`src/rtl/bldc_pkg.sv`:
```
// Shared types, lookup tables and helpers for the BLDC six-step commutation controller.
package bldc_pkg;

  typedef enum logic [2:0] {
    IDLE  = 3'd0,
    DEAD  = 3'd1,
    RUN   = 3'd2,
    BRAKE = 3'd3,
    FLT   = 3'd4
  } state_e;

  localparam logic [2:0]  SECTOR_NONE = 3'd0;
  localparam int unsigned NUM_SECTORS = 6;

  // Gate vectors are ordered {A, AA, B, BB, C, CC}
  localparam logic [5:0] HIGH_MASK = 6'b101010;
  localparam logic [5:0] BRAKE_PAT = 6'b010101;

  function automatic logic [2:0] hall_to_sector(input logic [2:0] code);
    logic [2:0] s;
    case (code)
      3'b001:  s = 3'd1;
      3'b101:  s = 3'd2;
      3'b100:  s = 3'd3;
      3'b110:  s = 3'd4;
      3'b010:  s = 3'd5;
      3'b011:  s = 3'd6;
      default: s = SECTOR_NONE;
    endcase
    return s;
  endfunction

  function automatic logic [5:0] fwd_pattern(input logic [2:0] sector);
    logic [5:0] p;
    case (sector)
      3'd1:    p = 6'b100100;
      3'd2:    p = 6'b100001;
      3'd3:    p = 6'b001001;
      3'd4:    p = 6'b011000;
      3'd5:    p = 6'b010010;
      3'd6:    p = 6'b000110;
      default: p = 6'b000000;
    endcase
    return p;
  endfunction

  // Reverse rotation: high and low switch of each phase trade places
  function automatic logic [5:0] swap_sides(input logic [5:0] p);
    return {p[4], p[5], p[2], p[3], p[0], p[1]};
  endfunction

  function automatic logic is_adjacent(input logic [2:0] a, input logic [2:0] b);
    logic [2:0] a_up;
    logic [2:0] b_up;
    a_up = (a == 3'(NUM_SECTORS)) ? 3'd1 : a + 3'd1;
    b_up = (b == 3'(NUM_SECTORS)) ? 3'd1 : b + 3'd1;
    return (b == a_up) || (a == b_up);
  endfunction

endpackage

```
`src/rtl/bldc_commutation_ctrl_hall_debounce.sv`:
```
// Hall input conditioning: 2-flop synchroniser, debounce counter and registered sector decode.
module hall_debounce
  import bldc_pkg::*;
#(
  parameter int unsigned DEB_CYCLES = 4
) (
  input  logic       clk,
  input  logic       rst_n,
  input  logic [2:0] hall,
  output logic [2:0] sector,
  output logic       hall_bad
);

  localparam int unsigned CW = 8;

  logic [2:0]    sync1;
  logic [2:0]    sync2;
  logic [1:0]    sync_ok;
  logic [2:0]    cand;
  logic [2:0]    deb_code;
  logic          deb_valid;
  logic [CW-1:0] cnt;
  logic [CW-1:0] cnt_nxt_c;

  // Count consecutive equal samples, restarting at 1 when the code changes
  always_comb begin
    cnt_nxt_c = cnt;
    if (sync2 != cand) begin
      cnt_nxt_c = CW'(1);
    end else if (cnt != CW'(DEB_CYCLES)) begin
      cnt_nxt_c = cnt + CW'(1);
    end
  end

  // Samples shifted in from reset are not real Hall codes; sync_ok gates them out
  always_ff @(posedge clk or negedge rst_n) begin
    if (!rst_n) begin
      sync1     <= '0;
      sync2     <= '0;
      sync_ok   <= '0;
      cand      <= '0;
      cnt       <= '0;
      deb_code  <= '0;
      deb_valid <= 1'b0;
      sector    <= SECTOR_NONE;
      hall_bad  <= 1'b0;
    end else begin
      sync1   <= hall;
      sync2   <= sync1;
      sync_ok <= {sync_ok[0], 1'b1};
      if (sync_ok[1]) begin
        cand <= sync2;
        cnt  <= cnt_nxt_c;
        if (cnt_nxt_c == CW'(DEB_CYCLES)) begin
          deb_code  <= sync2;
          deb_valid <= 1'b1;
        end
      end
      sector   <= deb_valid ? hall_to_sector(deb_code) : SECTOR_NONE;
      hall_bad <= deb_valid && ((deb_code == 3'b000) || (deb_code == 3'b111));
    end
  end

endmodule

```
`src/rtl/bldc_commutation_ctrl.sv`:
```
// Six-step BLDC commutation sequencer: sequence checking, dead time, high-side PWM,
// braking and latched Hall fault.
module bldc_commutation_ctrl
  import bldc_pkg::*;
#(
  parameter int unsigned DEB_CYCLES  = 4,
  parameter int unsigned DEAD_CYCLES = 8,
  parameter int unsigned PWM_DIV     = 1
) (
  input  logic       CLK,
  input  logic       RST_N,
  input  logic       H1,
  input  logic       H2,
  input  logic       H3,
  input  logic       D3,
  input  logic       D2,
  input  logic       D1,
  input  logic       D0,
  input  logic       EN,
  input  logic       DIR,
  input  logic       LOW,
  output logic       A_OUT,
  output logic       B_OUT,
  output logic       C_OUT,
  output logic       AA_OUT,
  output logic       BB_OUT,
  output logic       CC_OUT,
  output logic [2:0] SECTOR,
  output logic       FAULT
);

  localparam int unsigned DIVW  = 8;
  localparam int unsigned DEADW = 8;

  logic [3:0]       duty_c;
  logic             hall_bad;
  logic [DIVW-1:0]  div_cnt;
  logic [3:0]       pwm_cnt;
  logic             pwm_on_c;
  logic             en_q;
  logic             fault_q;
  logic [2:0]       last_sec;
  logic             seq_active_c;
  logic             jump_c;
  logic             fault_set_c;
  logic             en_fall_c;
  state_e           state;
  logic [2:0]       tgt_sector;
  logic             tgt_dir;
  logic             tgt_low;
  logic [DEADW-1:0] dead_cnt;
  logic [5:0]       gates;
  logic             target_chg_c;
  logic [5:0]       drive_c;

  assign duty_c = {D3, D2, D1, D0};

  hall_debounce #(
    .DEB_CYCLES(DEB_CYCLES)
  ) u_hall (
    .clk      (CLK),
    .rst_n    (RST_N),
    .hall     ({H3, H2, H1}),
    .sector   (SECTOR),
    .hall_bad (hall_bad)
  );

  // PWM timebase: 4-bit counter stepping every PWM_DIV clocks
  always_ff @(posedge CLK or negedge RST_N) begin
    if (!RST_N) begin
      div_cnt <= '0;
      pwm_cnt <= '0;
    end else if (div_cnt == DIVW'(PWM_DIV - 1)) begin
      div_cnt <= '0;
      pwm_cnt <= pwm_cnt + 4'd1;
    end else begin
      div_cnt <= div_cnt + DIVW'(1);
    end
  end

  assign pwm_on_c = (pwm_cnt < duty_c);

  // Sector jumps are only judged once the bridge has left IDLE
  always_comb begin
    seq_active_c = (state == DEAD) || (state == RUN) || (state == BRAKE);
    jump_c       = seq_active_c && (SECTOR != SECTOR_NONE) && (last_sec != SECTOR_NONE) &&
                   (SECTOR != last_sec) && !is_adjacent(last_sec, SECTOR);
    fault_set_c  = EN && (hall_bad || jump_c);
    en_fall_c    = en_q && !EN;
  end

  always_ff @(posedge CLK or negedge RST_N) begin
    if (!RST_N) begin
      en_q     <= 1'b0;
      fault_q  <= 1'b0;
      last_sec <= SECTOR_NONE;
    end else begin
      en_q <= EN;
      if (SECTOR != SECTOR_NONE) last_sec <= SECTOR;
      if (en_fall_c)        fault_q <= 1'b0;
      else if (fault_set_c) fault_q <= 1'b1;
    end
  end

  assign FAULT = fault_q;

  // Live target; drive pattern with the high side chopped by PWM
  always_comb begin
    target_chg_c = (SECTOR != tgt_sector) || (DIR != tgt_dir) || (LOW != tgt_low);
    drive_c      = DIR ? swap_sides(fwd_pattern(SECTOR)) : fwd_pattern(SECTOR);
    if (!pwm_on_c) drive_c = drive_c & ~HIGH_MASK;
  end

  // Commutation FSM; every change of gate pattern passes through DEAD with all gates off
  always_ff @(posedge CLK or negedge RST_N) begin
    if (!RST_N) begin
      state      <= IDLE;
      tgt_sector <= SECTOR_NONE;
      tgt_dir    <= 1'b0;
      tgt_low    <= 1'b0;
      dead_cnt   <= '0;
      gates      <= '0;
    end else if (fault_q || fault_set_c) begin
      state <= FLT;
      gates <= '0;
    end else if (!EN) begin
      state <= IDLE;
      gates <= '0;
    end else begin
      case (state)
        IDLE: begin
          gates <= '0;
          if (SECTOR != SECTOR_NONE) begin
            state      <= DEAD;
            tgt_sector <= SECTOR;
            tgt_dir    <= DIR;
            tgt_low    <= LOW;
            dead_cnt   <= '0;
          end
        end
        DEAD: begin
          gates <= '0;
          if (target_chg_c) begin
            tgt_sector <= SECTOR;
            tgt_dir    <= DIR;
            tgt_low    <= LOW;
            dead_cnt   <= '0;
          end else if (dead_cnt == DEADW'(DEAD_CYCLES - 1)) begin
            if (LOW) begin
              state <= BRAKE;
              gates <= BRAKE_PAT;
            end else if (SECTOR == SECTOR_NONE) begin
              state <= IDLE;
            end else begin
              state <= RUN;
              gates <= drive_c;
            end
          end else begin
            dead_cnt <= dead_cnt + DEADW'(1);
          end
        end
        RUN: begin
          if (target_chg_c) begin
            state      <= DEAD;
            tgt_sector <= SECTOR;
            tgt_dir    <= DIR;
            tgt_low    <= LOW;
            dead_cnt   <= '0;
            gates      <= '0;
          end else begin
            gates <= drive_c;
          end
        end
        BRAKE: begin
          if (!LOW) begin
            state      <= DEAD;
            tgt_sector <= SECTOR;
            tgt_dir    <= DIR;
            tgt_low    <= LOW;
            dead_cnt   <= '0;
            gates      <= '0;
          end else begin
            gates <= BRAKE_PAT;
          end
        end
        FLT: begin
          state <= IDLE;
          gates <= '0;
        end
        default: begin
          state <= IDLE;
          gates <= '0;
        end
      endcase
    end
  end

  assign {A_OUT, AA_OUT, B_OUT, BB_OUT, C_OUT, CC_OUT} = gates;

endmodule

```
`config.mk`:
```
export PLATFORM = asap7
export DESIGN_NAME = bldc_commutation_ctrl
export DESIGN_NICKNAME = d
export VERILOG_FILES = /design/src/rtl/bldc_pkg.sv /design/src/rtl/bldc_commutation_ctrl_hall_debounce.sv /design/src/rtl/bldc_commutation_ctrl.sv
export SDC_FILE = /design/constraint.sdc
export NUM_CORES = 1
export LEC_CHECK = 0
export ABC_AREA = 1
export CAP_MARGIN = 0
export CORE_MARGIN = 1
export CORE_UTILIZATION = 45
export CORNER = TC
export CTS_BUF_LIST = BUFx16f_ASAP7_75t_R
export DETAILED_ROUTE_END_ITERATION = 12
export DONT_BUFFER_PORTS = 1
export PLACE_DENSITY = 0.6
export SLEW_MARGIN = 30
export SYNTH_ARGS = -nofsm -noshare
export SYNTH_HDL_FRONTEND = slang
export SYNTH_SLANG_ARGS = --single-unit
```
`constraint.sdc`:
```
# times in ps, capacitances in fF
create_clock -name CLK -period 450 [get_ports CLK]
set_input_delay 22.5 -clock CLK [delete_from_list [all_inputs] [get_ports CLK]]
set_output_delay 22.5 -clock CLK [all_outputs]
set_load 0.5 [all_outputs]
```
==> results of run 1 <==
-- power breakdown --
part	switching (W)	internal [W]
sequential	0.0000285	0.000143
combinational	0.000142	0.0000893
clock	0.0000792	0.000141
-- metal layers --
layer / vias up / wire length (µm) / track usage
M1: 1517 / - / -
M2: 2212 / 435 / 0.162
M3: 122 / 520 / 0.141
M4: 27 / 51 / 0.0155
M5: 0 / 31 / 0.0290
M6: 0 / 0 / 0
M7: - / 0 / 0
-- per-stage QoR --
stage | instances | utilization | power, W
5_1_grt | 616 | 0.524 | 0.000649
3_5_place_dp | 585 | 0.491 | 0.000399
4_1_cts | 616 | 0.524 | 0.000628
6_report | 616 | 0.524 | 0.000624
3_3_place_gp | 585 | 0.491 | 0.000397
2_1_floorplan | 505 | - | 0.000388
-- cell families (layout without fill, tap and decap cells) --
family                    count (synthesis)  count (layout)
xor gates and xnor gates                 27              27
buffers and inverters                    87             112
other                                     1              67
and+or+nand+nor                         166             166
AOI/OAI and AO/OA                        92              92
DFF                                      66              66
-- worst paths after layout --
kind,start,endpoint,slack [ps],cells after the start
worst min-delay path,RST_N,u_hall.cnt[4]$_DFFE_PN0P_,1,2
worst max-delay path,u_hall.sector[2]$_DFF_PN0_,dead_cnt[6]$_DFFE_PN0P_,67,9
worst min register to register,u_hall.sync_ok[0]$_DFF_PN0_,u_hall.sync_ok[1]$_DFF_PN0_,44,1
min in group CLK,DIR,gates[5]$_DFF_PN0_,4,3
max in group asynchronous,RST_N,gates[4]$_DFF_PN0_,414,2
worst max register to register,u_hall.sector[2]$_DFF_PN0_,dead_cnt[6]$_DFFE_PN0P_,67,9
-- placed cells by master, fill, tap and decap left out, types with 2 or more instances in the layout --
cell         synthesis  layout
OA211x2              5       5
OAI21x1             29      29
AO21x1              22      22
AND4x1               9       9
BUFx2                2      14
NOR2x2               5       5
NOR3x1               8       8
XNOR2x1              2       2
OR3x1                6       6
INVx3                1       3
NAND3x1             19      19
BUFx16f              0       9
AND3x2               2       2
XNOR2x2              8       8
NAND2x2             11      11
AO22x1               2       2
INVx1               65      67
NOR2x1              36      36
AOI21x1             21      21
TIEHIx1              1      67
BUFx3                0       6
AOI22x1              3       3
AND2x2              12      12
AND3x1              20      20
INVx2                5       7
AOI211x1             3       3
XOR2x2              16      16
INVx5                1       2
OA21x2               6       6
DFFASRHQNx1         66      66
NAND2x1             34      34
-- worst max-delay path, delay by kind of cell (launching register included) --
kind / cells / cell delay [ps]
compound gates: 2 / 37
buf+inv: 2 / 66
simple gates: 5 / 162
flops: 1 / 87
-- sequential cells by signal (all words and copies together), names as in the netlist, 2 cells and up --
| register | count |
|---|---|
| u_hall.cnt | 8 |
| state | 3 |
| pwm_cnt | 4 |
| div_cnt | 8 |
| dead_cnt | 8 |
| tgt_sector | 3 |
| u_hall.sync1 | 3 |
| last_sec | 3 |
| u_hall.sync_ok | 2 |
| u_hall.sync2 | 3 |
| u_hall.sector | 3 |
| gates | 6 |
| u_hall.cand | 3 |
| u_hall.deb_code | 3 |
-- what timing repair did --
action | CTS | global route
setup endpoints to repair | 0 | 0
hold buffers | 15 | 0
hold endpoints to repair | 73 | 0
setup buffers | 0 | 0
-- cell type report --
type | instances | area, µm²
clock inverter | 7 | 0.452
multi-input combinational | 285 | 32.5
sequential | 66 | 25.0
fill | 731 | 65.0
clock buffer | 9 | 2.89
tie | 67 | 2.93
timing repair buffer | 22 | 1.87
inverter | 74 | 3.54
tap | 86 | 2.51
==> out/metrics.cfg, run 1 <==
[run_status]
status=complete, no violations

[setup_path]
cp_cell_sequence=BUFx3, AND3x1, AND3x1, AOI211x1, NAND2x2, NOR2x2, INVx8, OAI21x1, NAND2x2
cp-start-kind=flip-flop
cp_slowest_cell=DFFASRHQNx1
cp.arrival_ps=409
cp.required_ps=476
worstSetupPathType=reg -> reg
cp_slowest_stage_delay_ps=87
worst_setup_path_end_kind=flip-flop
critPathMaxFanout=9

[synth]
yosys_warnings=1
syn_inst=439
syn_avg_cell_area_um2=0.144
yosys_most_used_dff=DFFASRHQNx1
synth_area_leaders=DFFASRHQNx1 (40%), OAI21x1 (5.4%), NOR2x1 (5.0%)
synth_fa_ha_area_frac=0
yosysMostFrequentCell=DFFASRHQNx1
synth_top_area_cell=DFFASRHQNx1
synth-xor-area-share=0.0693
ys_types=39
syn_area_um2=63.2
synth_common_cells=DFFASRHQNx1 (66), INVx1 (65), NOR2x1 (36), NAND2x1 (34), OAI21x1 (29)
synth_comb_area_leader=simple AND/OR/NAND/NOR gates
ys_ff_latch=66
seq_area_frac_synth=0.396
synth_compound_area_frac=0.163
synth_simple_gate_area_frac=0.281
ys_async_sr_fraction=1.00
yosysTopAreaCellShare=0.396

[clocking]
cts_made_buffers=9
clkTransAtPathRegs_ps=10
cts_root_buf=BUFx16f
cts.path.max_buffers=2
cts_tree=done
insertion_delay_ps=47
clock-sinks=66
htree_levels=3

[sta]
hold_viol_final=0
slew_violations=0
fin_ws_ps=66.9
slew_headroom=0.677
fmax_mhz=2610
worst_hold_slack_ps=1.05
setup-tns-final_ps=0
setup_viol=0
worstMarginPinSlew_ps=103
fin_crit_sh=0.851
rsz0062_at_grt=false
period_minus_slack_ps=383
finClkSkew_ps=3.38

[route]
drtIter0Drc=68
drc_errors=0
vias=3878
drt_wl_total_um=1040
ant_nets=0
routedWlPerCell_um=1.69
firstDrtPassIters=3
avgViaCountPerCell=6.30

[die]
die_x_um=13.8
die_area_um2=192
initial_utilization=0.462
row_count=43
chipHeight_um=13.8
num_io_pins=22
core-area_um2=137

[power_and_ir_drop]
power_leakage_nw=53.5
power_per_cell_area_nw_per_um2=8700
vdd_drop_max_v=0.00306

[placed_design]
io_buffers=0
hpwl_um=756
place_congestion=0.535
pre_cts_slack_ps=71.0
placed_cell_area_um2=67.1

[finish]
nets=537
final_layout_size_suffix_gt1_frac=0.215
design_area_um2=71.7
syn_to_final_growth_pct=13.5
n_antenna_cell=0

[worst_hold_path]
hp-class=in -> async

[global_route]
grt_pass1_wl_um=1750
track_usage=0.0710
first_global_vias=3730
grt_max_degree=67
grt.overflow.total=0

[job]
drv_cap=0

Note: power is estimated with default switching activity, not from simulation.
==> run 2, diff against run 1 <==
- CORE_UTILIZATION: 45 -> 60
- PLACE_DENSITY: 0.6 -> 0.76
==> run 2 against run 1 <==
Effect of this change: worst hold slack improved by 0.16 ps; critical endpoint is now dead_cnt[7]$_DFFE_PN0P_; sequential power hardly changed; global-route usage up 1.7 points; first-iteration DRC count fell by 19%.
==> out/metrics.cfg, run 2 (synthesis gave the netlist of run 1 again) <==
[finish]
n_antenna_cell=0
final_layout_size_suffix_gt1_frac=0.217
syn_to_final_growth_pct=12.7
mostFrequentLayoutCells=TIEHIx1 (67), DFFASRHQNx1 (66), INVx1 (65)
layout_commonest_cell=TIEHIx1
nets=536
top_regs=dead_cnt x8, div_cnt x8, u_hall.cnt x8

[die]
num_io_pins=22
die_x_um=12.3
chipHeight_um=12.3
core-area_um2=102
initial_utilization=0.619
die_area_um2=150
row_count=37

[route]
drtIter0Drc=55
ant_nets=0
drc_errors=0
avgViaCountPerCell=6.45
drt_wl_total_um=1000
firstDrtPassIters=3
routedWlPerCell_um=1.66
vias=3890

[global_route]
grt.overflow.total=0
grt_max_degree=67
gr-usage-m4=0.0192
track_usage=0.0880
grt.busiest_layer=M2
use_m3=0.188
use_m2=0.188
grt_pass1_wl_um=1700
first_global_vias=3700

[power_and_ir_drop]
power_per_cell_area_nw_per_um2=8730
power_leakage_nw=53.2
vdd_drop_max_v=0.00371

[sta]
fmax_mhz=2730
setup-tns-final_ps=0
worstMarginPinSlew_ps=101
hold_viol_final=0
finClkSkew_ps=3.72
rsz0062_at_grt=false
fin_crit_sh=0.814
fin_ws_ps=83.7
slew_headroom=0.684
worst_hold_slack_ps=1.21
slew_violations=0
setup_viol=0
period_minus_slack_ps=366

[setup_path]
cp.required_ps=476
cp_slowest_cell=DFFASRHQNx1
cp-start-kind=flip-flop
cp_slowest_stage_delay_ps=63
critPathMaxFanout=18
cp_cell_sequence=BUFx3, INVx2, OR3x1, AND4x1, NAND2x2, INVx1, AOI21x1, OAI21x1, BUFx3, OAI21x1, NAND2x2
cp.arrival_ps=392
worst_setup_path_end_kind=flip-flop
worstSetupPathType=reg -> reg

[clocking]
cts_root_buf=BUFx16f
insertion_delay_ps=47
cts_tree=done
clock-sinks=66
htree_levels=3
cts.path.max_buffers=2
clkTransAtPathRegs_ps=10
cts_made_buffers=9

[placed_design]
hpwl_um=730
pre_cts_slack_ps=85.7
io_buffers=0
place_congestion=0.555

[worst_hold_path]
hp-class=in -> async

[job]
drv_cap=0

[run_status]
status=complete, no violations

## run 2: worst paths after layout
| check | end | slack (ps) | depth (start not counted) | start |
|---|---|---|---|---|
| max reg2reg | dead_cnt[7]$_DFFE_PN0P_ | 84 | 11 | u_hall.sector[2]$_DFF_PN0_ |
| min | u_hall.sync_ok[0]$_DFF_PN0_ | 1 | 2 | RST_N |
| max | dead_cnt[7]$_DFFE_PN0P_ | 84 | 11 | u_hall.sector[2]$_DFF_PN0_ |
| max in group asynchronous | gates[5]$_DFF_PN0_ | 412 | 2 | RST_N |
| min in group CLK | gates[5]$_DFF_PN0_ | 3 | 3 | DIR |
| min reg2reg | u_hall.sync2[1]$_DFF_PN0_ | 47 | 1 | u_hall.sync1[1]$_DFF_PN0_ |
## run 2: timing repair
| action | in CTS | in global routing |
|---|---|---|
| hold buffers | 15 | 0 |
| endpoints found under the hold margin | 73 | 0 |
| setup buffers | 0 | 0 |
## run 2: per-layer routing
| metal | up-vias | wire (µm) |
|---|---|---|
| M5 | 0 | 31 |
| M4 | 22 | 71 |
| M3 | 167 | 541 |
| M1 | 1515 | - |
| M6 | 0 | 0 |
| M2 | 2186 | 358 |
| M7 | - | 0 |
## run 2: critical path: cells and delay by family (launching register included)
| kind | cells | cell delay [ps] |
|---|---|---|
| flops | 1 | 63 |
| buf+inv | 4 | 134 |
| simple gates | 4 | 96 |
| compound gates | 3 | 46 |
## run 2: layout make-up
| class | instances | area (µm²) |
|---|---|---|
| Tap cell | 74 | 2.16 |
| Clock inverter | 7 | 0.467 |
| Multi-Input combinational cell | 285 | 32.5 |
| Sequential cell | 66 | 25.0 |
| Tie cell | 67 | 2.93 |
| Inverter | 74 | 3.54 |
| Fill cell | 509 | 30.8 |
| Clock buffer | 9 | 2.89 |
| Timing Repair Buffer | 21 | 1.72 |
## run 2: power by group
| part | switching, W | internal [W] | leakage (nW) | total, W |
|---|---|---|---|---|
| Clock | 0.0000802 | 0.000141 | 5.06 | 0.000222 |
| Sequential | 0.0000282 | 0.000143 | 10.1 | 0.000171 |
| Combinational | 0.000141 | 0.0000871 | 38.0 | 0.000228 |
## run 2: per-stage QoR
stage	util	area (µm²)	cells	power, W
2_1_floorplan	-	66.0	505	0.000388
3_3_place_gp	0.654	66.6	572	0.000392
3_5_place_dp	0.654	66.6	572	0.000395
4_1_cts	0.698	71.2	603	0.000622
5_1_grt	0.698	71.2	603	0.000643
6_report	0.698	71.2	603	0.000621
==> run 3, diff against run 2 <==
- ABC_AREA: 1 -> 0
- clock period: 450 -> 350 ps (I/O delays scaled with it)
==> run 3 against run 2 <==
Effect of this change: clock skew fell by 0.19 ps; critical endpoint is now dead_cnt[2]$_DFFE_PN0P_; largest cell class unchanged; global-route usage shrank 0.56 points; highest routed layer unchanged; synthesized cell count down 15%.
==> out/metrics.cfg, run 3 <==
[run_status]
status=complete, no violations

[sta]
hold_viol_final=0
fmax_mhz=2980
period_minus_slack_ps=336
worstMarginPinSlew_ps=108
fin_ws_ps=14.1
setup-tns-final_ps=0
slew_violations=0
slew_headroom=0.662
rsz0062_at_grt=false
fin_crit_sh=0.960
finClkSkew_ps=3.52
setup_viol=0

[route]
firstDrtPassIters=2
drt_wl_total_um=851
drtIter0Drc=151
avgViaCountPerCell=6.49
routedWlPerCell_um=1.58
vias=3492
ant_nets=0
drc_errors=0

[global_route]
grt.overflow.total=0
grt_max_degree=67
grt_pass1_wl_um=1450
first_global_vias=3270
track_usage=0.0824

[placed_design]
pre_cts_slack_ps=4.05
hpwl_um=597
place_congestion=0.531
io_buffers=0

[finish]
final_layout_size_suffix_gt1_frac=0.314
nFillCells=474
top_regs=dead_cnt x8, div_cnt x8, u_hall.cnt x8
layout_commonest_cell=TIEHIx1
syn_to_final_growth_pct=16.7
n_antenna_cell=0
nets=475
multi_input_area_um2=25.8
seqCellArea_um2=25.0
mostFrequentLayoutCells=TIEHIx1 (67), DFFASRHQNx1 (66), INVx1 (44)

[synth]
synth_common_cells=DFFASRHQNx1 (66), INVx1 (42), OA21x2 (27), OR3x1 (26), AND2x2 (24)
synth_top_area_cell=DFFASRHQNx1
seq_area_frac_synth=0.458
ys_types=38
syn_area_um2=54.6
yosysTopAreaCellShare=0.458
ys_async_sr_fraction=1.00
syn_inst=374
yosys_warnings=1
synth_area_leaders=DFFASRHQNx1 (46%), OA21x2 (5.0%), OR3x1 (4.2%)
syn_avg_cell_area_um2=0.146
yosys_most_used_dff=DFFASRHQNx1
ys_ff_latch=66
yosysMostFrequentCell=DFFASRHQNx1

[clocking]
cts_made_buffers=9
cts.path.max_buffers=2
cts_tree=done
insertion_delay_ps=47
clkTransAtPathRegs_ps=10
htree_levels=3
clock-sinks=66
cts_root_buf=BUFx16f

[die]
initial_utilization=0.608
die_x_um=11.5
num_io_pins=22
die_area_um2=133
chipHeight_um=11.5
row_count=35
core-area_um2=89.8

[setup_path]
cp_slowest_cell=DFFASRHQNx1
cp_slowest_stage_delay_ps=58
critPathTopFamily=simple AND/OR/NAND/NOR gates
critPathMaxFanout=11
cp_cell_sequence=BUFx6f, BUFx3, INVx2, OR3x1, AO21x1, AND4x1, AO21x2, AND4x2, AO22x2
path_buf_inv=3
cp-start-kind=flip-flop
worst_setup_path_end_kind=flip-flop
cp.arrival_ps=363
cp.required_ps=377
worstSetupPathType=reg -> reg

[power_and_ir_drop]
vdd_drop_max_v=0.00515
power_leakage_nw=48.2
power_per_cell_area_nw_per_um2=13100

[job]
drv_cap=0

[worst_hold_path]
hp-class=in -> reg

## run 3: cell types whose count changed after synthesis, sizes merged, moves of 5 or more
cell,change
NAND2,-24
OAI21,-17
OR3,+22
OA21,+21
OR4,+5
AOI21,-14
INV,-28
NOR3,-8
XOR2,-7
AO22,+6
AND2,+12
NAND3,-19
NOR2,-27
## run 3: logic make-up (layout without fill, tap and decap cells)
family	after synthesis	after routing	synth area share
AND/OR/NAND/NOR	130	130	0.221
AO/OA/AOI/OAI	90	90	0.178
flip-flops	66	66	0.458
buffers and inverters	62	90	0.0692
XOR/XNOR	22	22	0.0654
adder cells (fa/ha/maj)	3	3	0.00721
other	1	67	0.000801
## run 3: final timing paths
check,cells after the start,endpoint,from,slack [ps]
max reg2reg,9,dead_cnt[2]$_DFFE_PN0P_,u_hall.sector[2]$_DFF_PN0_,14
min in group asynchronous,3,dead_cnt[3]$_DFFE_PN0P_,RST_N,10
max in group asynchronous,3,last_sec[0]$_DFFE_PN0P_,RST_N,300
min,3,state[0]$_DFFE_PN0P_,EN,2
max,9,dead_cnt[2]$_DFFE_PN0P_,u_hall.sector[2]$_DFF_PN0_,14
min reg2reg,1,u_hall.sync2[0]$_DFF_PN0_,u_hall.sync1[0]$_DFF_PN0_,48
## run 3: repair_timing
action / 4_1_cts / 5_1_grt
setup endpoints to repair: 0 / 13
setup buffers: 0 / 0
hold buffers: 15 / 1
hold endpoints to repair: 75 / 14
## run 3: through the flow
step	total power [W]	hold slack, ps	util	instance area, µm²	std cells
global route	0.000863	2.24	0.709	63.7	538
floorplan	0.000524	-3.66	-	57.5	440
CTS	0.000834	0.104	0.707	63.5	537
global placement	0.000537	-2.31	0.657	59.0	506
detailed placement	0.000540	-2.52	0.657	59.0	506
finish	0.000836	2.20	0.709	63.7	538
## run 3: cell type report
cell class,instances,area share
clock buffers,9,0.0453
repair buffers,28,0.0382
tie cells,67,0.0460
inverters,46,0.0330
multi-input cells,245,0.405
clock inverters,7,0.00710
flip-flops and latches,66,0.393
well taps,70,0.0321
## run 3: per-layer routing
| layer | routed length, µm | global-route usage | vias up |
|---|---|---|---|
| M2 | 310 | 0.176 | 1936 |
| M4 | 63 | 0.0200 | 28 |
| M1 | - | - | 1376 |
| M5 | 22 | 0.0288 | 0 |
| M3 | 455 | 0.177 | 152 |
| M6 | 0 | 0 | 0 |
| M7 | 0 | 0 | - |
## run 3: power by group
part / internal, W / switching [W] / leakage, nW
logic: 0.000158 / 0.000144 / 32.8
clock network: 0.000182 / 0.000103 / 5.04
registers: 0.000207 / 0.0000423 / 10.3
total: 0.000546 / 0.000289 / 48.2
## run 3: worst min-delay path: cells and delay by family
family | cells | cell delay, ps
compound gates | 1 | 19
simple gates | 2 | 24
